--- src/rtl/lsu_mem_ctrl.sv ---
// lsu_mem_ctrl
//   Load/store controller between the execute stage and a word-organised data
//   RAM with a one-cycle registered read. RV32I byte/halfword/word loads are
//   extracted and extended from the read word. Sub-word stores are done as
//   read-modify-write because the RAM only writes whole words.
//
// Optional feature macro: MISALIGN_TRAP_EN
//   defined   : misaligned H/HU/SH (addr[0]) and W/SW (addr[1:0]) give resp_err
//   undefined : low address bits are ignored and the access is aligned down
//
// Ports
//   clk, reset_n          clock, asynchronous active-low reset
//   req_valid/req_ready   request handshake, ready only in IDLE
//   req_we, req_funct3    1 = store; RV32I funct3 (0 B, 1 H, 2 W, 4 BU, 5 HU)
//   req_addr, req_wdata   byte address, store data
//   resp_valid            one-cycle completion pulse, no backpressure
//   resp_rdata, resp_err  extended load data (0 for stores/errors), error flag
//   mem_wr_sig            RAM write enable, one cycle per store
//   mem_wr_data, mem_addr RAM write word, word-aligned RAM address
//   mem_rd_data           RAM read word, valid the cycle after mem_addr
//
// Handshake: a request transfers on a rising edge where req_valid and
// req_ready are both high; req_valid while req_ready is low is ignored and
// never queued. resp_valid is a single-cycle pulse the core must consume.
module lsu_mem_ctrl (
  input  logic        clk,
  input  logic        reset_n,
  input  logic        req_valid,
  output logic        req_ready,
  input  logic        req_we,
  input  logic [2:0]  req_funct3,
  input  logic [31:0] req_addr,
  input  logic [31:0] req_wdata,
  output logic        resp_valid,
  output logic [31:0] resp_rdata,
  output logic        resp_err,
  output logic        mem_wr_sig,
  output logic [31:0] mem_wr_data,
  output logic [31:0] mem_addr,
  input  logic [31:0] mem_rd_data
);

  typedef enum logic [2:0] {
    S_IDLE  = 3'd0,
    S_READ  = 3'd1,
    S_DATA  = 3'd2,
    S_WRITE = 3'd3,
    S_RESP  = 3'd4
  } state_t;

  // FSM state register; named plainly so checkers can bind to it directly.
  state_t      state;
  logic        we_q;
  logic [2:0]  f3_q;
  logic [31:0] addr_q;
  logic [15:0] wdata_q;   // only the low half is ever merged into a word

  logic        req_err;
  logic [31:0] ld_result;
  logic [31:0] merged;

  // Request legality, evaluated on the live request in IDLE.
  always_comb begin
    req_err = 1'b0;
    if (req_we) begin
      if (req_funct3 > 3'd2) req_err = 1'b1;
    end else begin
      if (req_funct3 == 3'd3 || req_funct3 > 3'd5) req_err = 1'b1;
    end
`ifdef MISALIGN_TRAP_EN
    // funct3[1:0]: 01 = halfword (H/HU/SH), 10 = word (W/SW)
    if (req_funct3[1:0] == 2'b01 && req_addr[0])          req_err = 1'b1;
    if (req_funct3[1:0] == 2'b10 && req_addr[1:0] != 2'b00) req_err = 1'b1;
`endif
  end

  // Load extraction from the registered read word.
  always_comb begin
    logic [7:0]  lane_b;
    logic [15:0] lane_h;
    case (addr_q[1:0])
      2'd0:    lane_b = mem_rd_data[7:0];
      2'd1:    lane_b = mem_rd_data[15:8];
      2'd2:    lane_b = mem_rd_data[23:16];
      default: lane_b = mem_rd_data[31:24];
    endcase
    lane_h = addr_q[1] ? mem_rd_data[31:16] : mem_rd_data[15:0];
    case (f3_q)
      3'd0:    ld_result = {{24{lane_b[7]}}, lane_b};
      3'd4:    ld_result = {24'h0, lane_b};
      3'd1:    ld_result = {{16{lane_h[15]}}, lane_h};
      3'd5:    ld_result = {16'h0, lane_h};
      default: ld_result = mem_rd_data;
    endcase
  end

  // Sub-word store merge: replace the addressed lane, keep the other bytes.
  always_comb begin
    merged = mem_rd_data;
    if (f3_q == 3'd0) begin
      case (addr_q[1:0])
        2'd0:    merged[7:0]   = wdata_q[7:0];
        2'd1:    merged[15:8]  = wdata_q[7:0];
        2'd2:    merged[23:16] = wdata_q[7:0];
        default: merged[31:24] = wdata_q[7:0];
      endcase
    end else begin
      if (addr_q[1]) merged[31:16] = wdata_q;
      else           merged[15:0]  = wdata_q;
    end
  end

  always_ff @(posedge clk or negedge reset_n) begin
    if (!reset_n) begin
      state       <= S_IDLE;
      we_q        <= 1'b0;
      f3_q        <= 3'd0;
      addr_q      <= 32'h0;
      wdata_q     <= 16'h0;
      resp_rdata  <= 32'h0;
      resp_err    <= 1'b0;
      mem_wr_data <= 32'h0;
    end else begin
      case (state)
        S_IDLE: begin
          if (req_valid) begin
            we_q       <= req_we;
            f3_q       <= req_funct3;
            addr_q     <= req_addr;
            wdata_q    <= req_wdata[15:0];
            resp_rdata <= 32'h0;
            resp_err   <= req_err;
            if (req_err) begin
              state <= S_RESP;
            end else if (req_we && req_funct3 == 3'd2) begin
              mem_wr_data <= req_wdata;
              state       <= S_WRITE;
            end else begin
              state <= S_READ;
            end
          end
        end
        S_READ:  state <= S_DATA;
        S_DATA: begin
          if (we_q) begin
            mem_wr_data <= merged;
            state       <= S_WRITE;
          end else begin
            resp_rdata <= ld_result;
            state      <= S_RESP;
          end
        end
        S_WRITE: state <= S_RESP;
        S_RESP:  state <= S_IDLE;
        default: state <= S_IDLE;
      endcase
    end
  end

  // Decoded from state so the async reset drops the write enable at once.
  assign req_ready  = (state == S_IDLE);
  assign resp_valid = (state == S_RESP);
  assign mem_wr_sig = (state == S_WRITE);
  assign mem_addr   = {addr_q[31:2], 2'b00};

endmodule

--- config.mk ---
export PLATFORM = asap7
export DESIGN_NAME = lsu_mem_ctrl
export DESIGN_NICKNAME = d
export VERILOG_FILES = /design/src/rtl/lsu_mem_ctrl.sv
export SDC_FILE = /design/constraint.sdc
export NUM_CORES = 1
export LEC_CHECK = 0
export CAP_MARGIN = 15
export CORE_MARGIN = 1
export CORE_UTILIZATION = 30
export CORNER = TC
export CTS_CLUSTER_SIZE = 14
export DETAILED_ROUTE_END_ITERATION = 7
export DONT_BUFFER_PORTS = 1
export PLACE_DENSITY_LB_ADDON = 0.15
export SYNTH_ARGS = -nofsm -noshare
export SYNTH_HDL_FRONTEND = slang
export SYNTH_SLANG_ARGS = --single-unit
--- constraint.sdc ---
# times in ps, capacitances in fF
create_clock -name clk -period 310 [get_ports clk]
set_clock_uncertainty 20 [all_clocks]
set_input_delay 31 -clock clk [delete_from_list [all_inputs] [get_ports clk]]
set_output_delay 31 -clock clk [all_outputs]
set_load 10 [all_outputs]
==> results of run 1 <==
-- final cells by class --
cell class,instances,area [um2],area share
clock buffer,28,4.870,0.03210
clock inverter,1,0.07290,0.0004806
inverter,116,5.176,0.03412
multi-input combinational,474,49.78,0.3281
sequential,120,45.49,0.2999
tap,138,4.024,0.02653
tie,122,5.336,0.03518
timing repair buffer,477,36.95,0.2436
-- through the flow --
stage | TNS, ps | instances | util | hold WS (ps)
global placement | 0 | 1023 | 0.3265 | -4.490
finish | 0 | 1476 | 0.4308 | -2.026
floorplan | -3.685 | 922 | - | -10.16
detailed placement | 0 | 1023 | 0.3265 | -4.711
global route | -23.29 | 1476 | 0.4308 | 0.4452
CTS | -111.9 | 1267 | 0.3861 | -55.27
-- routing by layer --
layer	routed length [um]	GRT usage	vias up
M7	0	0	-
M6	0	0	0
M5	110	0.02468	0
M4	337	0.04120	120
M3	1710	0.1754	605
M2	1336	0.1945	5528
M1	-	-	3669
-- critical path, cell delays in order (launching register included) --
cell	delay (ps)
DFFASRHQNx1	60
BUFx3	26
BUFx3	20
NAND2x1	15
BUFx3	23
NOR2x2	10
AND2x4	20
OA211x2	43
BUFx6f	26
OAI22x1	17
-- sequential cells by signal, indices dropped and copies added (netlist names) --
name and cells:
addr_q 32, mem_wr_data 32, resp_rdata 32, wdata_q 16, f3_q 3, state 3, resp_err 1, we_q 1
-- layout by cell type (no fill, tap or decap), drive strengths merged, types with 9 or more instances in the layout --
| master | n |
|---|---|
| AND3 | 47 |
| BUF | 505 |
| DFFASRHQN | 120 |
| NAND2 | 36 |
| OA21 | 46 |
| OR3 | 21 |
| NOR2 | 36 |
| AO21 | 119 |
| AND2 | 23 |
| TIEHI | 120 |
| AO22 | 15 |
| OA211 | 42 |
| INV | 117 |
| AOI22 | 9 |
| AO221 | 18 |
| OAI22 | 16 |
| AOI21 | 10 |
-- power breakdown --
group	internal, uW	switching, uW	total (uW)
clock network	314	183	497
logic	943	1480	2420
registers	735	133	868
-- worst max path at each step --
| stage | start | end | slack [ps] | cells past startpoint |
|---|---|---|---|---|
| CTS | state[1]$_DFFE_PN0P_ | mem_wr_data[30]$_DFFE_PN0P_ | -7 | 6 |
| detailed placement | state[0]$_DFFE_PN0P_ | resp_rdata[26]$_DFFE_PN0P_ | 2 | 6 |
| finish | state[0]$_DFFE_PN0P_ | resp_rdata[22]$_DFFE_PN0P_ | 5 | 9 |
| global route | state[0]$_DFFE_PN0P_ | mem_wr_sig | -7 | 5 |
| global placement | state[0]$_DFFE_PN0P_ | resp_rdata[26]$_DFFE_PN0P_ | 0.2 | 6 |
| floorplan | state[0]$_DFFE_PN0P_ | resp_rdata[24]$_DFFE_PN0P_ | -0.8 | 7 |
-- repair_timing --
| action | CTS | global route |
|---|---|---|
| pin swaps | 0 | 4 |
| cloned | 0 | 2 |
| hold buffers | 213 | 201 |
| setup buffers | 2 | 6 |
| hold endpoints to repair | 240 | 109 |
| endpoints found under the setup margin | 13 | 58 |
-- kinds of logic after synthesis --
| group | count (synthesis) | synth area share |
|---|---|---|
| AND/OR/NAND/NOR | 169 | 0.1408 |
| flip-flops | 120 | 0.4233 |
| buffers and inverters | 208 | 0.1169 |
| AO/OA/AOI/OAI | 303 | 0.3181 |
| other | 2 | 0.0008140 |
==> results.py, run 1 <==
metrics = {
    "outcome": {
        "status": "finished, violations left",
        "violations": "hold timing, slew limit",
    },
    "clock_tree": {
        "clk_latency_ps": 86,
        "cts.path.max_buffers": 2,
        "cts_inserted_buffers": 17,
        "cts-htree-levels": 4,
        "clk_pin_slew_worst_paths_ps": 14,
        "cts.sinks": 120,
        "cts_root_buffer": "BUFx4",
        "cts_tree": "done",
    },
    "placed_design": {
        "place.gp.congestion": 0.5664,
        "postPlaceCellArea_um2": 115.0,
        "dp_slack_ps": 2.274,
        "portBuffers": 0,
        "hpwl_um": 2312,
    },
    "routing": {
        "via_per_inst": 6.722,
        "drc": 0,
        "drt_iter0_drc": 186,
        "dr.pass1.iters": 4,
        "wl_per_cell_um": 2.368,
        "wl_um": 3495,
        "vias": 9922,
        "antenna_left": 0,
    },
    "synthesis": {
        "synth_ff_type": "DFFASRHQNx1",
        "yosys-top-cells-count": "DFFASRHQNx1 (120), INVx1 (112), AO21x1 (108), BUFx2 (76), AND3x1 (47)",
        "avgSynthCellArea_um2": 0.1340,
        "synthTopCellsByArea": "DFFASRHQNx1 (42%), AO21x1 (8.8%), BUFx2 (5.2%)",
        "yosysTopAreaCell": "DFFASRHQNx1",
        "yosysTopAreaCellShare": 0.4233,
        "async_flop_share": 1.000,
        "yosysMostFrequentCell": "DFFASRHQNx1",
        "synth_seq_area_share": 0.4233,
        "synthesis.area_um2": 107.5,
        "postSynthCellCount": 802,
        "synth-seq-cells": 120,
        "ys_types": 34,
        "synth_warnings": 1,
    },
    "finish": {
        "final.fill_count": 1876,
        "design_area_um2": 151.7,
        "diodes": 0,
        "syn2layout_area_growth_pct": 41.15,
        "drive_gt1_frac": 0.4948,
        "nets": 1431,
    },
    "global_routing": {
        "grt_overflow": 0,
        "grt_pass1_wl_um": 4708,
        "grt_pass1_vias": 8052,
        "grt_max_degree": 121,
        "grt_usage": 0.08887,
    },
    "critical_path": {
        "start_kind": "flip-flop",
        "crit_path_end_kind": "flip-flop",
        "reg2reg_slack_ps": 5,
        "crit_required_ps": 352,
        "path_max_fanout": 8,
        "reg2reg_to": "resp_rdata[22]$_DFFE_PN0P_",
        "reg2reg_from": "state[0]$_DFFE_PN0P_",
        "r2r_cells": 9,
        "cp.arrival_ps": 348,
        "crit_type": "flip-flop to flip-flop",
    },
    "timing": {
        "finalHoldViolations": 1,
        "worstMarginPinSlew_ps": 384.0,
        "slew_viol_final": 64,
        "fin_crit_sh": 0.9854,
        "relSlewSlack": -0.1999,
        "rsz0062_at_grt": "yes",
        "finalSetupViolCount": 0,
        "setup_slack_ps": 4.527,
        "fmax_ghz": 3.274,
        "holdWs_ps": -2.026,
        "fin_crit_ps": 305.5,
    },
    "floorplan": {
        "rows": 69,
        "die-area_um2": 437.9,
        "start_util": 0.3052,
        "die_y_um": 20.93,
        "core_area_um2": 352.1,
        "fp.dieW_um": 20.93,
        "pin_count": 203,
    },
    "power": {
        "p_per_area_nw_per_um2": 24970,
        "vdd_ir_drop_max_v": 0.006799,
        "finalPower_uw": 3787,
        "p_leak_uw": 0.1145,
    },
    "worst_hold_path": {
        "worstHoldPathType": "primary input to asynchronous set/reset pin",
    },
    "run": {
        "cap_violations": 0,
    },
}
Power figures use the tool's default switching activity.
==> run 2: changes to the inputs <==
- REMOVE_ABC_BUFFERS: default -> 1
==> run 2 against run 1 <==
  * The flow finishes with violations (setup timing)
  * Largest cell class unchanged
  * Final area grew 2.2%
  * Global-route usage shrank 0.14 points
  * Clock power shrank 1%
  * Routed wire length shrank 1.3%
  * Total power grew 3.1%
  * Clock-buffer cell count shrank 9
  * Sequential power shrank 0.7%
  * Setup slack lost 8.6 ps
  * Die area is the same
==> results.py, run 2 (same netlist as run 1, synthesis figures left out) <==
metrics = {
    "global_routing": {
        "grt_usage": 0.08748,
        "grt_pass1_vias": 8254,
        "grt_overflow": 0,
        "grt_max_degree": 121,
        "grt_pass1_wl_um": 4670,
    },
    "power": {
        "vdd_ir_drop_max_v": 0.006371,
        "p_leak_uw": 0.1218,
        "clkPwrFrac": 0.126,
        "p_sw_frac": 0.4768,
        "p_switching_uw": 1861,
        "pwr-share-seq": 0.221,
        "p_per_area_nw_per_um2": 25170,
        "p_comb_frac": 0.653,
        "p_int_uw": 2042,
    },
    "routing": {
        "vias": 10138,
        "wl_per_cell_um": 2.299,
        "drc": 0,
        "antenna_left": 0,
        "wl_um": 3448,
        "drt_iter0_drc": 212,
        "via_per_inst": 6.759,
        "dr.pass1.iters": 4,
    },
    "run": {
        "cap_violations": 0,
    },
    "critical_path": {
        "cp_cell_sequence": "BUFx3 -> INVx1 -> OR4x1 -> AO21x2 -> BUFx12f -> AO21x1 -> OA22x2",
        "start_kind": "flip-flop",
        "crit_path_end_kind": "flip-flop",
        "worst_path_largest_cell_delay_ps": 71,
        "crit_slowest_cell": "DFFASRHQNx1",
        "reg2reg_to": "mem_wr_data[10]$_DFFE_PN0P_",
        "crit_required_ps": 367,
        "reg2reg_slack_ps": -4,
        "reg2reg_from": "state[2]$_DFFE_PN0P_",
        "r2r_cells": 7,
        "cp.arrival_ps": 371,
        "crit_type": "flip-flop to flip-flop",
        "cp-startpoint": "state[2]$_DFFE_PN0P_",
        "crit_end": "mem_wr_data[10]$_DFFE_PN0P_",
        "path_max_fanout": 11,
    },
    "timing": {
        "holdWs_ps": 4.890,
        "fin_crit_sh": 1.013,
        "setup_slack_ps": -4.039,
        "finalHoldViolations": 0,
        "fin_crit_ps": 314.0,
        "finalSetupViolCount": 12,
        "worstMarginPinSlew_ps": 219.0,
        "rsz0062_at_grt": "yes",
        "fmax_ghz": 3.184,
        "relSlewSlack": 0.3156,
        "slew_viol_final": 0,
    },
    "clock_tree": {
        "clk_latency_ps": 86,
        "cts_root_buffer": "BUFx4",
        "cts-htree-levels": 4,
        "cts.sinks": 120,
        "clk_pin_slew_worst_paths_ps": 15,
        "cts.path.max_buffers": 2,
        "cts_tree": "done",
        "cts_inserted_buffers": 17,
    },
    "floorplan": {
        "start_util": 0.3052,
        "pin_count": 203,
        "die-area_um2": 437.9,
        "rows": 69,
        "core_area_um2": 352.1,
        "die_y_um": 20.93,
        "fp.dieW_um": 20.93,
    },
    "finish": {
        "mostFrequentLayoutCells": "BUFx2 (419), DFFASRHQNx1 (120), TIEHIx1 (120), INVx1 (112), AO21x1 (107)",
        "final_common_cell": "BUFx2",
        "top_regs": "addr_q (32), mem_wr_data (32), resp_rdata (32)",
        "diodes": 0,
        "syn2layout_area_growth_pct": 44.30,
        "drive_gt1_frac": 0.5015,
        "finalNonFillerCells": 1500,
        "fin_util": 0.4404,
        "nets": 1452,
        "design_area_um2": 155.1,
    },
    "placed_design": {
        "hpwl_um": 2270,
        "postPlaceCellArea_um2": 114.7,
        "place.gp.congestion": 0.5433,
        "place_inst": 1018,
        "portBuffers": 0,
        "dp_slack_ps": -6.170,
    },
    "worst_hold_path": {
        "worstHoldPathType": "primary input to asynchronous set/reset pin",
    },
    "outcome": {
        "violations": "setup timing",
        "status": "finished, violations left",
    },
}
run 2: power by group through the flow:
| stage | sequential (uW) | combinational (uW) | clock, uW |
|---|---|---|---|
| floorplan | 888 | 1750 | 0 |
| global placement | 876 | 2110 | 0 |
| detailed placement | 876 | 2110 | 0 |
| CTS | 865 | 2390 | 498 |
| global route | 873 | 2640 | 514 |
| finish | 862 | 2550 | 491 |
run 2: worst min-delay path by stage:
| stage | cells past startpoint | slack [ps] | end |
|---|---|---|---|
| 2_1_floorplan | 0 | -10 | addr_q[0]$_DFFE_PN0P_ |
| 3_3_place_gp | 0 | -4 | mem_wr_data[17]$_DFFE_PN0P_ |
| 3_5_place_dp | 0 | -4 | mem_wr_data[17]$_DFFE_PN0P_ |
| 4_1_cts | 3 | -56 | mem_wr_data[30]$_DFFE_PN0P_ |
| 5_1_grt | 6 | 1 | addr_q[25]$_DFFE_PN0P_ |
| 6_report | 5 | 5 | mem_wr_data[18]$_DFFE_PN0P_ |
run 2: area by class of cell:
class | instances | area (um2)
Sequential cell | 120 | 45.49
Tie cell | 122 | 5.336
Timing Repair Buffer | 500 | 40.55
Clock buffer | 19 | 3.747
Tap cell | 138 | 4.024
Multi-Input combinational cell | 472 | 49.62
Inverter | 116 | 5.147
Fill cell | 1887 | 197.0
Clock inverter | 13 | 1.166
run 2: what timing repair did:
action	in CTS	in global routing
setup buffers	14	12
pin swaps	1	15
cloned	1	2
hold endpoints to repair	240	110
setup endpoints to repair	32	80
hold buffers	214	207
run 2: stage by stage:
step,TNS [ps],total power [uW]
2_1_floorplan,-17845,2638
3_3_place_gp,-36.23,2988
3_5_place_dp,-69.00,2991
4_1_cts,-24.74,3751
5_1_grt,-214.6,4028
6_report,-29.98,3904
run 2: critical path: cells and delay by family, from the launching register on:
family                 cells  cell delay, ps
AND/OR/NAND/NOR            1              46
AO/OA/AOI/OAI              3              93
flip-flops                 1              71
buffers and inverters      3              70
run 2: layer usage:
metal | track usage | vias to the layer above | routed length, um
M5 | 0.02738 | 0 | 105
M6 | 0 | 0 | 0
M4 | 0.03977 | 105 | 378
M2 | 0.1935 | 5658 | 1315
M1 | - | 3710 | -
M7 | 0 | - | 0
M3 | 0.1694 | 665 | 1649
==> run 3: changes to the inputs <==
- HOLD_SLACK_MARGIN: default -> 6.0
- PLACE_DENSITY_LB_ADDON: 0.15 -> default
- clock period: 310 -> 360 ps (I/O delays scaled with it)
==> run 3 against run 2 <==
  * The run now ends clean
  * Total power is 15% lower
  * Routed wire length decreased by 1.4%
  * Core utilization shrank 1.5 points
  * Maximum frequency is 11% lower
  * Largest cell class unchanged
  * Highest routed layer is now M7
==> results.py, run 3 (same netlist as run 1, synthesis figures left out) <==
metrics = {
    "placed_design": {
        "place_inst": 994,
        "dp_slack_ps": 29.20,
        "postPlaceCellArea_um2": 111.7,
        "portBuffers": 0,
        "place.gp.congestion": 0.5783,
        "hpwl_um": 2219,
    },
    "floorplan": {
        "start_util": 0.3052,
        "die_y_um": 20.93,
        "core_area_um2": 352.1,
        "rows": 69,
        "pin_count": 203,
        "die-area_um2": 437.9,
        "fp.dieW_um": 20.93,
    },
    "critical_path": {
        "crit_required_ps": 406,
        "crit_type": "flip-flop to flip-flop",
        "cp.arrival_ps": 397,
        "r2r_cells": 8,
        "reg2reg_to": "wdata_q[14]$_DFFE_PN0P_",
        "start_kind": "flip-flop",
        "reg2reg_slack_ps": 9,
        "reg2reg_from": "state[0]$_DFFE_PN0P_",
        "worst_path_largest_cell_delay_ps": 80,
        "critPathMostFrequentCell": "BUFx2",
        "cp_cell_sequence": "NAND3x2 -> INVx2 -> AND2x2 -> BUFx6f -> NOR2x1 -> AO21x1 -> BUFx2 -> BUFx2",
        "path_max_fanout": 31,
        "crit_end": "wdata_q[14]$_DFFE_PN0P_",
        "crit_path_end_kind": "flip-flop",
        "crit_slowest_cell": "DFFASRHQNx1",
        "cp-startpoint": "state[0]$_DFFE_PN0P_",
    },
    "finish": {
        "mostFrequentLayoutCells": "BUFx2 (430), DFFASRHQNx1 (120), TIEHIx1 (120), INVx1 (112), AO21x1 (107)",
        "diodes": 0,
        "syn2layout_area_growth_pct": 39.34,
        "final_common_cell": "BUFx2",
        "fin_util": 0.4253,
        "finalNonFillerCells": 1467,
        "nets": 1419,
        "top_regs": "addr_q (32), mem_wr_data (32), resp_rdata (32)",
        "design_area_um2": 149.8,
        "drive_gt1_frac": 0.4891,
    },
    "clock_tree": {
        "clk_pin_slew_worst_paths_ps": 16,
        "cts-htree-levels": 4,
        "cts_inserted_buffers": 17,
        "cts_tree": "done",
        "cts.path.max_buffers": 2,
        "cts_root_buffer": "BUFx4",
        "cts.sinks": 120,
        "clk_latency_ps": 86,
    },
    "timing": {
        "rsz0062_at_grt": "no",
        "setup_slack_ps": 8.952,
        "fin_crit_sh": 0.9751,
        "finalSetupViolCount": 0,
        "relSlewSlack": 0.2350,
        "fmax_ghz": 2.849,
        "finalSetupTns_ps": 0,
        "slew_viol_final": 0,
        "fin_crit_ps": 351.0,
        "worstMarginPinSlew_ps": 244.8,
        "finalHoldViolations": 0,
    },
    "power": {
        "p_int_uw": 1718,
        "p_comb_frac": 0.647,
        "p_leak_uw": 0.1106,
        "p_per_area_nw_per_um2": 22250,
        "p_sw_frac": 0.4843,
        "vdd_ir_drop_max_v": 0.005950,
        "p_switching_uw": 1614,
        "clkPwrFrac": 0.129,
        "pwr-share-seq": 0.224,
    },
    "run": {
        "cap_violations": 0,
    },
    "global_routing": {
        "grt_usage": 0.08681,
        "grt_pass1_wl_um": 4671,
        "grt_util_m4": 0.05255,
        "grt.m3_usage": 0.1666,
        "grt_pass1_vias": 8182,
        "grt_max_degree": 121,
        "grt_use_m2": 0.1877,
        "grt_overflow": 0,
        "grt-busiest-layer": "M2",
    },
    "routing": {
        "wl_per_cell_um": 2.318,
        "dr.pass1.iters": 4,
        "antenna_left": 0,
        "vias": 10149,
        "via_per_inst": 6.918,
        "drt_iter0_drc": 158,
        "drc": 0,
        "wl_um": 3401,
    },
    "outcome": {
        "status": "completed",
    },
    "worst_hold_path": {
        "worstHoldPathType": "primary input to asynchronous set/reset pin",
    },
}
-- run 3: worst min-delay path by stage --
stage                          startpoint                           to  slack [ps]  cells past startpoint
after detailed placement          reset_n  mem_wr_data[16]$_DFFE_PN0P_          -1                      0
after global routing      mem_rd_data[30]   resp_rdata[30]$_DFFE_PN0P_           6                      6
after CTS                    req_addr[30]       addr_q[30]$_DFFE_PN0P_         -51                      2
after floorplan                   reset_n        addr_q[0]$_DFFE_PN0P_          -5                      0
after global placement            reset_n  mem_wr_data[16]$_DFFE_PN0P_          -1                      0
final                             reset_n  mem_wr_data[16]$_DFFE_PN0P_          10                      5
-- run 3: what timing repair did --
| action | 4_1_cts | 5_1_grt |
|---|---|---|
| setup endpoints to repair | 0 | 19 |
| endpoints found under the hold margin | 240 | 115 |
| hold buffers | 208 | 224 |
| setup buffers | 0 | 9 |
-- run 3: layer usage --
metal / vias up / wire length, um
M7: - / 2
M6: 2 / 1
M5: 2 / 92
M4: 109 / 542
M3: 851 / 1616
M2: 5541 / 1145
M1: 3644 / -
-- run 3: power groups by stage --
stage	logic [uW]	registers [uW]	clock network, uW
2_1_floorplan	1510	765	0
3_5_place_dp	1740	754	0
5_1_grt	2230	758	446
6_report	2150	748	429
4_1_cts	1960	748	429
3_3_place_gp	1730	753	0
-- run 3: critical path: cells and delay by family (launching register included) --
family          cells  cell delay (ps)
simple gates        3               96
flops               1               80
buf+inv             4               94
compound gates      1               19
-- run 3: area by class of cell --
cell class / count / area [um2]
Clock buffer: 18 / 3.572
Clock inverter: 14 / 1.823
Fill cell: 1696 / 202.4
Inverter: 116 / 5.132
Multi-Input combinational cell: 472 / 49.44
Sequential cell: 120 / 45.49
Tap cell: 138 / 4.024
Tie cell: 122 / 5.336
Timing Repair Buffer: 467 / 34.93
-- run 3: through the flow --
stage / hold WS (ps) / power [uW]
finish: 10.04 / 3332
detailed placement: -1.310 / 2497
CTS: -50.81 / 3142
floorplan: -5.163 / 2272
global route: 6.210 / 3437
global placement: -0.9727 / 2487
